`src/rtl/sa9_grant_scheduler_if.sv`:
```
// Leaf-side handshake bundle for sa9_grant_scheduler: request/done in, grant and watchdog status out.
// The master side is the set of leaves and the slave side is the scheduler.
interface sa9_grant_scheduler_if #(
   parameter int NUM_REQ = 5,
   parameter int ID_W    = $clog2(NUM_REQ)
);
   logic [NUM_REQ-1:0] req;
   logic [NUM_REQ-1:0] done;
   logic [NUM_REQ-1:0] grant;
   logic [ID_W-1:0]    grant_id;
   logic               busy;
   logic               timeout_pulse;
   logic [ID_W-1:0]    timeout_id;

   modport master (
      output req, done,
      input  grant, grant_id, busy, timeout_pulse, timeout_id
   );

   modport slave (
      input  req, done,
      output grant, grant_id, busy, timeout_pulse, timeout_id
   );
endinterface

```
`src/rtl/sa9_grant_scheduler.sv`:
```
// Round-robin one-hot grant scheduler for NUM_REQ leaves sharing one resource.
// Define SA9_SCHED_WATCHDOG_EN to build the hung-grant watchdog (timeout_pulse/timeout_id).
module sa9_grant_scheduler #(
   parameter int NUM_REQ     = 5,
   parameter int ID_W        = $clog2(NUM_REQ),
   parameter int TIMEOUT_CYC = 200,
   parameter int TMR_W       = 8
) (
   input  logic                 clk,
   input  logic                 rst_n,
   sa9_grant_scheduler_if.slave sched_if
);

   localparam bit CFG_OK = (NUM_REQ >= 2) && (NUM_REQ <= 16) &&
                           (TIMEOUT_CYC >= 2) && ((64'd1 << TMR_W) > 64'(TIMEOUT_CYC));

   if (!CFG_OK) begin : g_cfg_err
      $error("sa9_grant_scheduler: illegal NUM_REQ/TIMEOUT_CYC/TMR_W combination");
   end

   typedef enum logic {
      IDLE  = 1'b0,
      GRANT = 1'b1
   } state_t;

   state_t             state_q;
   logic [ID_W-1:0]    ptr_q;
   logic [NUM_REQ-1:0] grant_q;
   logic [ID_W-1:0]    gid_q;
   logic               busy_q;

   logic [ID_W-1:0]    pick_id;
   logic               pick_vld;
   logic [NUM_REQ-1:0] pick_oh;
   logic [ID_W-1:0]    ptr_d;
   logic               done_hit;

   // Scan downward so the lowest offset from ptr_q wins without needing a break.
   always_comb begin
      int idx;
      pick_vld = 1'b0;
      pick_id  = '0;
      idx      = 0;
      for (int k = NUM_REQ - 1; k >= 0; k--) begin
         idx = int'(ptr_q) + k;
         if (idx >= NUM_REQ) idx = idx - NUM_REQ;
         if (sched_if.req[idx]) begin
            pick_vld = 1'b1;
            pick_id  = ID_W'(idx);
         end
      end
   end

   assign pick_oh  = {{(NUM_REQ-1){1'b0}}, 1'b1} << pick_id;
   assign ptr_d    = (gid_q == ID_W'(NUM_REQ - 1)) ? '0 : gid_q + 1'b1;
   assign done_hit = sched_if.done[gid_q];

`ifdef SA9_SCHED_WATCHDOG_EN
   logic [TMR_W-1:0]   tmr_q;
   logic               tpulse_q;
   logic [ID_W-1:0]    tid_q;
   logic               expire;

   assign expire = (tmr_q == TMR_W'(TIMEOUT_CYC - 1));
`endif

   always_ff @(posedge clk or negedge rst_n) begin
      if (!rst_n) begin
         state_q  <= IDLE;
         ptr_q    <= '0;
         grant_q  <= '0;
         gid_q    <= '0;
         busy_q   <= 1'b0;
`ifdef SA9_SCHED_WATCHDOG_EN
         tmr_q    <= '0;
         tpulse_q <= 1'b0;
         tid_q    <= '0;
`endif
      end else begin
`ifdef SA9_SCHED_WATCHDOG_EN
         tpulse_q <= 1'b0;
`endif
         case (state_q)
            IDLE: begin
               if (pick_vld) begin
                  state_q <= GRANT;
                  grant_q <= pick_oh;
                  gid_q   <= pick_id;
                  busy_q  <= 1'b1;
`ifdef SA9_SCHED_WATCHDOG_EN
                  tmr_q   <= '0;
`endif
               end
            end
            GRANT: begin
               // done wins over a coincident expiry, so no timeout is reported then.
               if (done_hit) begin
                  state_q <= IDLE;
                  grant_q <= '0;
                  busy_q  <= 1'b0;
                  ptr_q   <= ptr_d;
`ifdef SA9_SCHED_WATCHDOG_EN
               end else if (expire) begin
                  state_q  <= IDLE;
                  grant_q  <= '0;
                  busy_q   <= 1'b0;
                  ptr_q    <= ptr_d;
                  tpulse_q <= 1'b1;
                  tid_q    <= gid_q;
               end else begin
                  tmr_q <= tmr_q + 1'b1;
`endif
               end
            end
            default: begin
               state_q <= IDLE;
               grant_q <= '0;
               busy_q  <= 1'b0;
            end
         endcase
      end
   end

   assign sched_if.grant    = grant_q;
   assign sched_if.grant_id = gid_q;
   assign sched_if.busy     = busy_q;

`ifdef SA9_SCHED_WATCHDOG_EN
   assign sched_if.timeout_pulse = tpulse_q;
   assign sched_if.timeout_id    = tid_q;
`else
   assign sched_if.timeout_pulse = 1'b0;
   assign sched_if.timeout_id    = '0;
`endif

endmodule

```
`src/flat_wrapper.sv`:
```
// flat-port wrapper written by rule: the top's interface ports become plain ports
module sa9_grant_scheduler_flat 
#(
   parameter int NUM_REQ     = 5,
   parameter int ID_W        = $clog2(NUM_REQ),
   parameter int TIMEOUT_CYC = 200,
   parameter int TMR_W       = 8
)
  (clk, rst_n, sched_if_req, sched_if_done, sched_if_grant, sched_if_grant_id, sched_if_busy, sched_if_timeout_pulse, sched_if_timeout_id);
  sa9_grant_scheduler_if #(.NUM_REQ(NUM_REQ), .ID_W(ID_W)) sched_if_i ();
  input  logic clk;
  input  logic rst_n;
  input wire logic [$bits(sched_if_i.req)-1:0] sched_if_req;
  input wire logic [$bits(sched_if_i.done)-1:0] sched_if_done;
  output wire logic [$bits(sched_if_i.grant)-1:0] sched_if_grant;
  output wire logic [$bits(sched_if_i.grant_id)-1:0] sched_if_grant_id;
  output wire logic [$bits(sched_if_i.busy)-1:0] sched_if_busy;
  output wire logic [$bits(sched_if_i.timeout_pulse)-1:0] sched_if_timeout_pulse;
  output wire logic [$bits(sched_if_i.timeout_id)-1:0] sched_if_timeout_id;
  assign sched_if_i.req = sched_if_req;
  assign sched_if_i.done = sched_if_done;
  assign sched_if_grant = sched_if_i.grant;
  assign sched_if_grant_id = sched_if_i.grant_id;
  assign sched_if_busy = sched_if_i.busy;
  assign sched_if_timeout_pulse = sched_if_i.timeout_pulse;
  assign sched_if_timeout_id = sched_if_i.timeout_id;
  sa9_grant_scheduler #(.NUM_REQ(NUM_REQ), .ID_W(ID_W), .TIMEOUT_CYC(TIMEOUT_CYC), .TMR_W(TMR_W)) u_core (.clk(clk), .rst_n(rst_n), .sched_if(sched_if_i));
endmodule
```
`config.mk`:
```
export PLATFORM = asap7
export DESIGN_NAME = sa9_grant_scheduler_flat
export DESIGN_NICKNAME = d
export VERILOG_FILES = /design/src/rtl/sa9_grant_scheduler_if.sv /design/src/rtl/sa9_grant_scheduler.sv /design/src/flat_wrapper.sv
export SDC_FILE = /design/constraint.sdc
export NUM_CORES = 1
export LEC_CHECK = 0
export CAP_MARGIN = 20
export CORE_UTILIZATION = 65
export CORNER = TC
export DETAILED_ROUTE_END_ITERATION = 8
export DONT_BUFFER_PORTS = 1
export GPL_TIMING_DRIVEN = 0
export PLACE_DENSITY = 0.91
export SYNTH_ARGS = -nofsm -noshare
export SYNTH_HDL_FRONTEND = slang
export SYNTH_SLANG_ARGS = --single-unit
export TNS_END_PERCENT = 5
```
`constraint.sdc`:
```
# times in ps, capacitances in fF
create_clock -name clk -period 590 [get_ports clk]
set_input_delay 59 -clock clk [delete_from_list [all_inputs] [get_ports clk]]
set_output_delay 59 -clock clk [all_outputs]
set_load 1 [all_outputs]
```
# After elaboration in Yosys (flattened, before gate mapping)
# Cells that the tools add are included.
# word_totals
n_memories	0
mem_bits_rw	0
register_bits	13
latch_bits	0
rom_bits	0
in_bits	12
# classes
multipliers	0
n_mux	42
n_shift	1
add_sub_neg	10
eq_ne	3
order_cmp	11
bitwise_logic	1
div_mod_pow	0
reduce_logical	3
# op_table
cell	n
32-bit by 5-bit < comparator with 1-bit output (second input constant)	5
32-bit two-way mux	5
32-bit by 4-bit greater-or-equal comparator with 1-bit output (second input constant)	4
32-bit by 4-bit subtractor with 32-bit output (second input constant)	4
1-bit two-way mux	20
1-bit binary-select mux with 3-bit select	6
3-bit two-way mux	6
5-bit two-way mux	2
5-bit one-hot mux with 2 select lines	1
3-bit by 2-bit adder with 4-bit output (second input constant)	2
2-bit AND reduction	3
1-bit by 3-bit << shifter with 5-bit output (first input constant)	1
3-bit by 1-bit adder with 4-bit output (second input constant)	1
3-bit by 3-bit adder with 4-bit output (second input constant)	1
3-bit by 4-bit < comparator with 1-bit output (second input constant)	1
1-bit one-hot mux with 2 select lines	2
3-bit by 3-bit subtractor with 4-bit output (second input constant)	1
3-bit by 1-bit adder with 3-bit output (second input constant)	1
3-bit == test (second input constant)	1
3-bit greater-or-equal comparator (second input constant)	1
2-bit by 1-bit != test with 1-bit output (second input constant)	1
2-bit != test (second input constant)	1
1-bit NOT	1

# Depth between registers and ports, before layout
# Gate-level depths: netlist (run 1).
# depth
depth_word	14
mapped_depth	12

# Worst setup path before layout (run 1)
# Ideal clock, no wire load.
# synth_timing
kind	reg2reg
start	reg u_core.ptr_q[2]
end	reg u_core.grant_q[4] (netlist: u_core.sched_if.grant[4])
arrival_ps	347.6
slack_ps	221.6
path_stages_with_launch	11
setup_time_ps	20.8
path_cell_list	DFFASRHQNx1 > BUFx2 > BUFx3 > AO211x2 > AO22x1 > AO221x2 > NAND2x1 > AO21x1 > BUFx6f > AND2x4 > AO32x2
# synth_via
elab_chain_cells	14
# synth_lines
element	line	text
start: declaration	sa9_grant_scheduler.sv:27	logic [ID_W-1:0] ptr_q;
start signal: assignment	sa9_grant_scheduler.sv:101	ptr_q <= ptr_d;
3-bit by 3-bit adder with 4-bit output	sa9_grant_scheduler.sv:45	idx = int'(ptr_q) + k;
32-bit by 4-bit subtractor with 32-bit output / 32-bit by 4-bit greater-or-equal comparator with 1-bit output (equally long branches)	sa9_grant_scheduler.sv:46	if (idx >= NUM_REQ) idx = idx - NUM_REQ;
32-bit two-way mux	sa9_grant_scheduler.sv:46	
1-bit binary-select mux with 3-bit select	sa9_grant_scheduler.sv:47	if (sched_if.req[idx]) begin
1-bit two-way mux (not written as such) (2 in a row)	sa9_grant_scheduler.sv:47	
3-bit two-way mux (5 in a row)	sa9_grant_scheduler.sv:47	
1-bit by 3-bit << shifter with 5-bit output	sa9_grant_scheduler.sv:54	assign pick_oh = {{(NUM_REQ-1){1'b0}}, 1'b1} << pick_id;
5-bit two-way mux	sa9_grant_scheduler.sv:85	if (pick_vld) begin
5-bit one-hot mux with 2 select lines	sa9_grant_scheduler.sv:83	case (state_q)
end signal: assignment	sa9_grant_scheduler.sv:87	grant_q <= pick_oh;
end: declaration	sa9_grant_scheduler.sv:28	logic [NUM_REQ-1:0] grant_q;
# Parallel ways exist; a longest one is shown, timed or not. The select of a mux whose other input is x is not followed.
# A chain may end at the register's enable or synchronous reset.

# Worst setup path in the final report (run 1)
# Ends and elaborated chain as after synthesis.

==> run summary, run 1 <==
largest net degree at the start of global routing - 14
Worst Setup End Kind - flip-flop
post-CTS sizing - 0
gp weighted congestion - 0.493
Routed wire per std cell - 1.76 um
Clock Skew - 3.30 ps
Layout area overhead - 10.1%
Critical Path Most Common Cell - OR4x1
Yosys cell types - 44
compound-gate portion of the synthesized area - 34.4%
post-DP HPWL - 347 um
post-route cell area - 24.4 sq um
Overall Global Routing Usage - 9.00%
Startpoint Class - flip-flop
die area - 61.5 sq um
worst relative slew slack - 76.5%
Gate Count Post-Synth - 182
Die H - 7.84 um
GR Util M3 - 20.1%
max-slew violations - 0
first-pass GRT wire length - 710 um
Routed Antenna Nets - 0
Yosys reg bits - 13
maxcap violations - 0
Clock Latency Late Sink - 42 ps
core area - 32.8 sq um
global routing's busiest layer - M3
largest family of logic cells by synthesized area - compound AO/OA/AOI/OAI gates
Util after Layout - 74.6%
crit-path max cell delay - 80 ps
M4 Usage GRT - 2.78%
unrepaired setup endpoints after global routing - no
worst slew pin tran - 75.1 ps
XOR/XNOR share of the synthesized area - 2.96%
setup bufs post-CTS - 0
CTS tree - built
Row Count - 21
synthesized cell area - 22.2 sq um
maximum clock rate - 2540 MHz
CTS clk-pin slew, worst paths - 25 ps
M2 Use GR - 18.8%
Synth warnings - 1
setup violators final - 0
part of the cycle the worst path needs - 66.6%
outcome - finished, final reports clean
Post-synth top cells - INVx1 (18), NAND2x1 (18), AO21x1 (17)
vias in the first global route - 1635
Crit Path Category - reg2reg
routed via count - 1755
clock tree sinks - 13
dpl cell area - 24.1 sq um
post-synthesis adder-cell area fraction - 0%
Detailed Routing Iterations Pass 1 - 4
hold_buf cts - 1
CTS root buf - BUFx2
Yosys top cell area share - 22.2%
Port-buffer cells - 0
initial drt markers - 49
Die Wd - 7.84 um
Simple-Gate Fraction of Synth Area - 26.5%
slowest CP cell - DFFASRHQNx1
cell taking the most area after synthesis - DFFASRHQNx1
asr flop ratio synth - 100%
grt ovf - 0
clock buffer depth - 2
share of cells above drive strength 1 - 37.6%
final wirelength - 430 um
ys flop type - DFFASRHQNx1
htree depth - 1
setup_tns - 0 ps
Post-route DRC - 0
crit path max fanout - 10
final-report hold violation count - 0
ant diodes - 0
vias per inst - 7.19
Critical Path RT - 615 ps
minimum clock period - 393 ps
# nets final - 215
HP Class - in2async
# IOs - 25
Seq/Total Area, Yosys - 22.2%
arrival time at the worst endpoint - 418 ps
CTS Buf Count - 3
starting density of the core - 67.7%
worst path cell trace - BUFx2, BUFx3, OR4x1, NAND2x1, OR4x1, AND5x2, AO21x1, BUFx6f, AND2x4, AO32x2
Post-Syn Area per Cell - 0.122 sq um
synth top area cells - DFFASRHQNx1 (22%), NAND2x1 (7.1%), AO21x1 (6.7%)
## cell type report
cell class | count | area [sq um]
Tap cell | 42 | 1.22
Fill cell | 186 | 8.33
Timing Repair Buffer | 1 | 0.0729
Clock buffer | 4 | 0.292
Inverter | 21 | 0.991
Multi-Input combinational cell | 127 | 14.2
Tie cell | 17 | 0.744
Buffer | 19 | 2.00
Sequential cell | 13 | 4.93
## final timing paths
kind                                                      start                                    to  slack [ps]  depth (start not counted)
max                                 u_core.ptr_q[2]$_DFFE_PN0P_  u_core.sched_if.grant[4]$_DFFE_PN0P_         197                         10
min                                                       rst_n           u_core.ptr_q[1]$_DFFE_PN0P_          14                          1
max reg2reg                         u_core.ptr_q[2]$_DFFE_PN0P_  u_core.sched_if.grant[4]$_DFFE_PN0P_         197                         10
min reg2reg                u_core.sched_if.grant[0]$_DFFE_PN0P_  u_core.sched_if.grant[0]$_DFFE_PN0P_          73                          2
max in group asynchronous                                 rst_n  u_core.sched_if.grant[2]$_DFFE_PN0P_         557                          1
min in group clk                               sched_if_done[4]              u_core.state_q$_DFF_PN0_          63                          3
## metal layers
layer / wire, um / share of wire, % / vias to the layer above
M1: - / - / 666
M7: 0 / 0 / -
M6: 0 / 0 / 0
M3: 227 / 53 / 146
M5: 14 / 3.3 / 0
M2: 128 / 30 / 927
M4: 60 / 14 / 16
## worst max-delay path: cells and delay by family (launching register included)
kind	cells	cell delay, ps
AOI/OAI and AO/OA	2	50
buffers and inverters	3	98
DFF	1	80
and+or+nand+nor	5	145
## sequential cells by signal, summed over array words and instances (netlist names)
signal / count
u_core.state_q: 1
u_core.sched_if.busy: 1
u_core.sched_if.grant_id: 3
u_core.sched_if.grant: 5
u_core.ptr_q: 3
## stage by stage
step	hold WS, ps	instances	setup slack, ps
final	13.6	244	197
after CTS	14.8	244	199
after detailed placement	38.1	239	202
after global placement	38.1	239	206
after global routing	14.7	244	185
after floorplan	37.8	197	222
## cell usage in the layout, fill, tap and decap left out, drive strengths merged, types with 5 or more instances in the layout
cell type,n
AND2,17
AO21,17
AO32,9
BUF,24
DFFASRHQN,13
INV,21
NAND2,18
OA21,8
OA211,7
OR3,5
TIEHI,13
## cells by family after synthesis
family / after synthesis
buffers and inverters: 40
AO/OA/AOI/OAI: 62
XOR/XNOR: 4
other: 2
flip-flops: 13
AND/OR/NAND/NOR: 61
Power of run 1 is not shown: default switching activity piles up to over one toggle a cycle in this logic, so the estimate is an artifact.
==> inputs of run 2 (changes only) <==
--- a/config.mk
+++ b/config.mk
@@ -5,13 +5,14 @@
 export SDC_FILE = /design/constraint.sdc
 export NUM_CORES = 1
 export LEC_CHECK = 0
+export ABC_AREA = 1
 export CAP_MARGIN = 20
-export CORE_UTILIZATION = 65
+export CORE_UTILIZATION = 57
 export CORNER = TC
 export DETAILED_ROUTE_END_ITERATION = 8
 export DONT_BUFFER_PORTS = 1
 export GPL_TIMING_DRIVEN = 0
-export PLACE_DENSITY = 0.91
+export PLACE_DENSITY = 0.85
 export SYNTH_ARGS = -nofsm -noshare
 export SYNTH_HDL_FRONTEND = slang
 export SYNTH_SLANG_ARGS = --single-unit
==> constraint.sdc (replaced) <==
# times in ps, capacitances in fF
create_clock -name clk -period 335 [get_ports clk]
set_input_delay 33.5 -clock clk [delete_from_list [all_inputs] [get_ports clk]]
set_output_delay 33.5 -clock clk [all_outputs]
set_load 1 [all_outputs]
==> run 2 against run 1 <==
Effect of this change: critical path type unchanged; clock skew rose by 0.50 ps; die area is 18% higher; wire length up 4.2%; the flow now finishes with violations (setup timing); global-route usage decreased by 1.2 points.
==> run summary, run 2 <==
outcome - complete, but fails checks
violated checks - setup timing
cell taking the most area after synthesis - DFFASRHQNx1
routed via count - 1862 (+6.1%)
Routed wire per std cell - 1.45 um (-18%)
final wirelength - 448 um (+4.2%)
commonest cells after routing, fill and taps aside - INVx1 (33), OAI21x1 (29), NAND2x1 (28), NOR2x1 (25), AOI21x1 (22)
asr flop ratio synth - 100% (unchanged)
most common cell after layout, fill and taps aside - INVx1
largest net degree at the start of global routing - 14 (unchanged)
Post-synth top cells - INVx1 (39), NAND2x1 (33), OAI21x1 (29)
initial drt markers - 12 (-76%)
post-route cell area - 29.3 sq um (+20%)
CTS clk-pin slew, worst paths - 23 ps (-2 ps)
Critical Path RT - 360 ps (-255 ps)
Yosys cell types - 27 (-39%)
ys flop type - DFFASRHQNx1
Gate Count Post-Synth - 221 (+21%)
worst path cell trace - BUFx3, XNOR2x2, AOI21x1, NOR2x1, OAI21x1, AOI21x1, NOR2x2, NAND2x1, OAI21x1, INVx4, BUFx3, OAI21x1
first-pass GRT wire length - 713 um (+0.42%)
area of the multi-input gates - 16.7 sq um (+18%)
Worst Setup End Kind - flip-flop
gp weighted congestion - 0.482 (-2.1%)
Synth warnings - 1 (unchanged)
setup violators final - 10 (+10)
wire length on M2 - 158 um (+23%)
Largest register FFs - 5 (unchanged)
crit path max fanout - 7 (-3)
Die Wd - 8.53 um (+8.7%)
CTS root buf - BUFx2
starting density of the core - 60.4% (-7.4 points)
clock buffer depth - 2 (unchanged)
dpl cell area - 26.5 sq um (+9.9%)
synth top area cells - DFFASRHQNx1 (20%), OAI21x1 (14%), NAND2x1 (12%)
top-count cell post-synth - INVx1
Critical Path Most Common Cell - OAI21x1
Detailed Routing Iterations Pass 1 - 2 (-2)
worst slew pin tran - 74.5 ps (-0.514 ps)
setup ws final - -39.2 ps (-236 ps)
Overall Global Routing Usage - 7.82% (-1.2 points)
Util after Layout - 72.7% (-1.9 points)
# IOs - 25 (unchanged)
Die H - 8.53 um (+8.7%)
CTS tree - built
synthesized cell area - 24.3 sq um (+9.5%)
final-report hold violation count - 0 (unchanged)
detailed-routed wire length on M4 - 43 um (-28%)
maximum clock rate - 2670 MHz (+5.0%)
Routed Antenna Nets - 0 (unchanged)
Crit Path Category - reg2reg
vias per inst - 6.03 (-16%)
ant diodes - 0 (unchanged)
Row Count - 23 (+9.5%)
share of cells above drive strength 1 - 27.4% (-10 points)
post-DP HPWL - 347 um (about the same)
Seq/Total Area, Yosys - 20.3% (-1.9 points)
worst relative slew slack - 76.7% (+0.16 points)
CTS Buf Count - 3 (unchanged)
core area - 40.2 sq um (+23%)
unrepaired setup endpoints after global routing - yes
Yosys reg bits - 13 (unchanged)
Clock Skew - 3.79 ps (+0.499 ps)
register area - 4.93 sq um (unchanged)
HP Class - in2reg
M3 routed WL - 229 um (+0.88%)
# nets final - 276 (+28%)
Post-route DRC - 0 (unchanged)
minimum clock period - 374 ps (-18.9 ps)
vias in the first global route - 1692 (+3.5%)
crit-path max cell delay - 90 ps (+10 ps)
Startpoint Class - flip-flop
Yosys top cell area share - 20.3% (-1.9 points)
Layout area overhead - 20.5%
die area - 72.7 sq um (+18%)
Post-Syn Area per Cell - 0.110 sq um (-9.9%)
Port-buffer cells - 0 (unchanged)
Clock Latency Late Sink - 43 ps (about the same)
max-slew violations - 0 (unchanged)
slowest CP cell - DFFASRHQNx1
maxcap violations - 0 (unchanged)
grt ovf - 0 (unchanged)
# fillers - 211 (+13%)
clock tree sinks - 13 (unchanged)
arrival time at the worst endpoint - 399 ps (-19 ps)
part of the cycle the worst path needs - 112% (+45 points)
htree depth - 1 (unchanged)
==> run 2: changes by cell type after synthesis, moves of 8 or more <==
| cell | previous run | this run |
|---|---|---|
| NAND2x1 | 18 | 33 |
| OAI21x1 | 4 | 29 |
| AND2x2 | 16 | 8 |
| AOI21x1 | 3 | 22 |
| NOR2x1 | 2 | 25 |
| AO32x1 | 8 | 0 |
| INVx1 | 18 | 39 |
==> run 2: metrics by stage <==
stage	setup slack (ps)	TNS (ps)	hold slack (ps)	cells
2_1_floorplan	-20.8	-117	12.3	236
3_3_place_gp	-41.1	-309	12.6	282
3_5_place_dp	-42.7	-329	12.5	282
4_1_cts	-34.7	-279	3.17	299
5_1_grt	-50.9	-445	3.01	309
6_report	-39.2	-322	3.27	309
==> run 2: per-layer routing <==
metal / global-route usage [%] / part of all wire, % / up-vias
M3: 17.1 / 51 / 107
M7: 0 / 0 / -
M4: 1.83 / 9.6 / 18
M2: 17.0 / 35 / 985
M6: 0 / 0 / 0
M5: 1.80 / 3.8 / 0
M1: - / - / 752
==> run 2: cell type report <==
type / instances / area share [%]
sequential: 13 / 16.8
tie: 17 / 2.54
tap: 46 / 4.58
inverter: 42 / 6.88
buffer: 9 / 3.29
clock buffer: 4 / 0.997
timing repair buffer: 23 / 7.77
multi-input combinational: 155 / 57.1
==> run 2: timing repair <==
action                                 4_1_cts  5_1_grt
pin swaps                                    5       14
hold buffers                                 2        0
endpoints found under the hold margin       13        0
setup buffers                               11       10
gates resized for setup                      3        6
setup endpoints to repair                   10       10
==> run 2: cell families (layout without fill, tap and decap cells) <==
kind of cell              count (synthesis)  count (layout)  share of synthesized area [%]
AOI/OAI and AO/OA                        63              63                           28.9
xor gates and xnor gates                  6               6                           3.96
buffers and inverters                    51              78                           11.8
DFF                                      13              13                           20.3
other                                     2              17                          0.360
and+or+nand+nor                          86              86                           34.8
==> run 2: worst paths after layout <==
path | startpoint | end | slack (ps) | depth (start not counted)
worst min-delay path | sched_if_done[4] | u_core.state_q$_DFF_PN0_ | 3 | 2
worst max register to register | u_core.ptr_q[1]$_DFFE_PN0P_ | u_core.sched_if.grant_id[1]$_DFFE_PN0P_ | -39 | 12
worst max-delay path | u_core.ptr_q[1]$_DFFE_PN0P_ | u_core.sched_if.grant_id[1]$_DFFE_PN0P_ | -39 | 12
min in group asynchronous | rst_n | u_core.sched_if.grant_id[2]$_DFFE_PN0P_ | 5 | 2
max in group asynchronous | rst_n | u_core.ptr_q[0]$_DFFE_PN0P_ | 311 | 2
worst min register to register | u_core.sched_if.grant_id[2]$_DFFE_PN0P_ | u_core.sched_if.grant_id[2]$_DFFE_PN0P_ | 57 | 1
==> run 2: critical path, delay by kind of cell, from the launching register on <==
| kind | cells | cell delay (ps) |
|---|---|---|
| DFF | 1 | 90 |
| xor gates and xnor gates | 1 | 35 |
| AOI/OAI and AO/OA | 5 | 105 |
| and+or+nand+nor | 3 | 49 |
| buffers and inverters | 3 | 77 |
Power of run 2 is left out for the same reason.
==> inputs of run 3 (changes only) <==
--- a/config.mk
+++ b/config.mk
@@ -7,12 +7,13 @@
 export LEC_CHECK = 0
 export ABC_AREA = 1
 export CAP_MARGIN = 20
-export CORE_UTILIZATION = 57
+export CORE_UTILIZATION = 64
 export CORNER = TC
 export DETAILED_ROUTE_END_ITERATION = 8
 export DONT_BUFFER_PORTS = 1
 export GPL_TIMING_DRIVEN = 0
-export PLACE_DENSITY = 0.85
+export PLACE_DENSITY = 0.89
+export SKIP_LAST_GASP = 1
 export SYNTH_ARGS = -nofsm -noshare
 export SYNTH_HDL_FRONTEND = slang
 export SYNTH_SLANG_ARGS = --single-unit
==> constraint.sdc (replaced) <==
# times in ps, capacitances in fF
create_clock -name clk -period 374 [get_ports clk]
set_input_delay 37.4 -clock clk [delete_from_list [all_inputs] [get_ports clk]]
set_output_delay 37.4 -clock clk [all_outputs]
set_load 1 [all_outputs]
==> run 3 against run 2 <==
Effect of this change: the run now ends clean; die area decreased by 8.4%; cell area shrank 1.6%; worst hold slack better by 2.8 ps; wire length increased by 9.2%; clock skew down 1.0 ps; worst setup slack better by 41 ps; clock-buffer cell count unchanged; cell count shrank 1.3%; non-clock buffer count down 2; critical path depth is the same; critical path type unchanged.
==> run summary, run 3 (synthesis results as in run 2) <==
outcome - finished, final reports clean
CTS tree - built
die area - 66.6 sq um (-8.4%)
Layout area overhead - 18.5%
Startpoint Class - flip-flop
crit path max fanout - 8 (+1)
Routed wire per std cell - 1.60 um (+11%)
# nets final - 274 (-0.72%)
clock buffer depth - 2 (unchanged)
arrival time at the worst endpoint - 397 ps (-3 ps)
initial drt markers - 30 (+18)
Row Count - 22 (-4.3%)
setup violators final - 0 (-10)
post-place setup slack - -12.5 ps (+30.2 ps)
first-pass GRT wire length - 783 um (+9.8%)
Die Wd - 8.16 um (-4.3%)
worst relative slew slack - 80.3% (+3.6 points)
gp weighted congestion - 0.490 (+1.7%)
vias in the first global route - 1722 (+1.8%)
maximum clock rate - 2690 MHz (+0.60%)
share of cells above drive strength 1 - 25.3% (-2.1 points)
Clock Skew - 2.75 ps (-1.04 ps)
CTS clk-pin slew, worst paths - 24 ps (about the same)
CTS root buf - BUFx2
maxcap violations - 0 (unchanged)
final-report hold violation count - 0 (unchanged)
Detailed Routing Iterations Pass 1 - 3 (+1)
ant diodes - 0 (unchanged)
worst slew pin tran - 63.0 ps (-11.5 ps)
htree depth - 1 (unchanged)
post-DP HPWL - 348 um (+0.35%)
final wirelength - 489 um (+9.2%)
grt ovf - 0 (unchanged)
Overall Global Routing Usage - 9.10% (+1.3 points)
starting density of the core - 67.0% (+6.7 points)
core area - 36.2 sq um (-9.9%)
commonest cells after routing, fill and taps aside - INVx1 (34), NAND2x1 (32), OAI21x1 (29), NOR2x1 (24), AOI21x1 (22)
Routed Antenna Nets - 0 (unchanged)
minimum clock period - 372 ps (-2.23 ps)
clock tree sinks - 13 (unchanged)
CTS Buf Count - 3 (unchanged)
vias per inst - 6.10 (+1.2%)
most common cell after layout, fill and taps aside - INVx1
max-slew violations - 0 (unchanged)
# IOs - 25 (unchanged)
Clock Latency Late Sink - 42 ps (about the same)
unrepaired setup endpoints after global routing - yes
largest net degree at the start of global routing - 14 (unchanged)
Die H - 8.16 um (-4.3%)
routed via count - 1860 (-0.11%)
Critical Path RT - 399 ps (+39 ps)
part of the cycle the worst path needs - 99.5% (-12 points)
Largest register FFs - 5 (unchanged)
Crit Path Category - reg2reg
Post-route DRC - 0 (unchanged)
HP Class - in2reg
setup ws final - 1.98 ps (+41.2 ps)
Port-buffer cells - 0 (unchanged)
Worst Setup End Kind - flip-flop
run 3: worst paths after layout:
check,from,slack (ps),cells after the start,to
worst max-delay path,u_core.ptr_q[0]$_DFFE_PN0P_,2,12,u_core.sched_if.grant[0]$_DFFE_PN0P_
worst min-delay path,sched_if_done[4],6,2,u_core.state_q$_DFF_PN0_
worst max register to register,u_core.ptr_q[0]$_DFFE_PN0P_,2,12,u_core.sched_if.grant[0]$_DFFE_PN0P_
worst min register to register,u_core.sched_if.grant_id[2]$_DFFE_PN0P_,58,1,u_core.sched_if.grant_id[2]$_DFFE_PN0P_
max in group asynchronous,rst_n,345,2,u_core.sched_if.grant[1]$_DFFE_PN0P_
min in group asynchronous,rst_n,10,2,u_core.ptr_q[0]$_DFFE_PN0P_
run 3: routing by layer:
metal	part of all wire, %	wire, um	track usage (%)
M5	3.1	15	1.82
M7	0	0	0
M4	10	50	2.66
M2	33	163	20.1
M3	53	259	19.5
M6	0	0	0
run 3: what timing repair did:
action / CTS / global route
setup buffers: 16 / 4
hold buffers: 2 / 0
endpoints found under the setup margin: 6 / 8
pin swaps: 9 / 7
hold endpoints to repair: 13 / 0
gates resized for setup: 8 / 2
cloned: 0 / 0
run 3: area by class of cell:
type	instances	area (sq um)
Buffer	9	0.962
Multi-Input combinational cell	155	16.5
Inverter	42	2.00
Clock buffer	4	0.292
Timing Repair Buffer	21	2.04
Tie cell	17	0.744
Tap cell	44	1.28
Fill cell	171	7.46
Sequential cell	13	4.93
run 3: worst max-delay path, stage by stage (launching register included):
cell and delay, ps:
DFFASRHQNx1 69, BUFx12 34, XOR2x2 50, AND2x4 28, NOR2x1 12, OAI21x1 17, OAI21x1 16, AOI21x1 23
NAND2x1 15, OAI21x1 31, AND2x4 35, NAND2x1 13, OAI21x1 9
run 3: through the flow:
step	TNS, ps	util [%]	hold slack (ps)	std cells	cell area (sq um)
2_1_floorplan	0	-	16.2	236	24.9
3_3_place_gp	-38.2	72.4	16.5	280	26.2
3_5_place_dp	-58.8	72.4	16.6	280	26.2
4_1_cts	0	78.2	5.33	301	28.3
5_1_grt	-52.4	79.4	5.16	305	28.8
6_report	0	79.4	6.05	305	28.8
Power of run 3 is left out for the same reason.
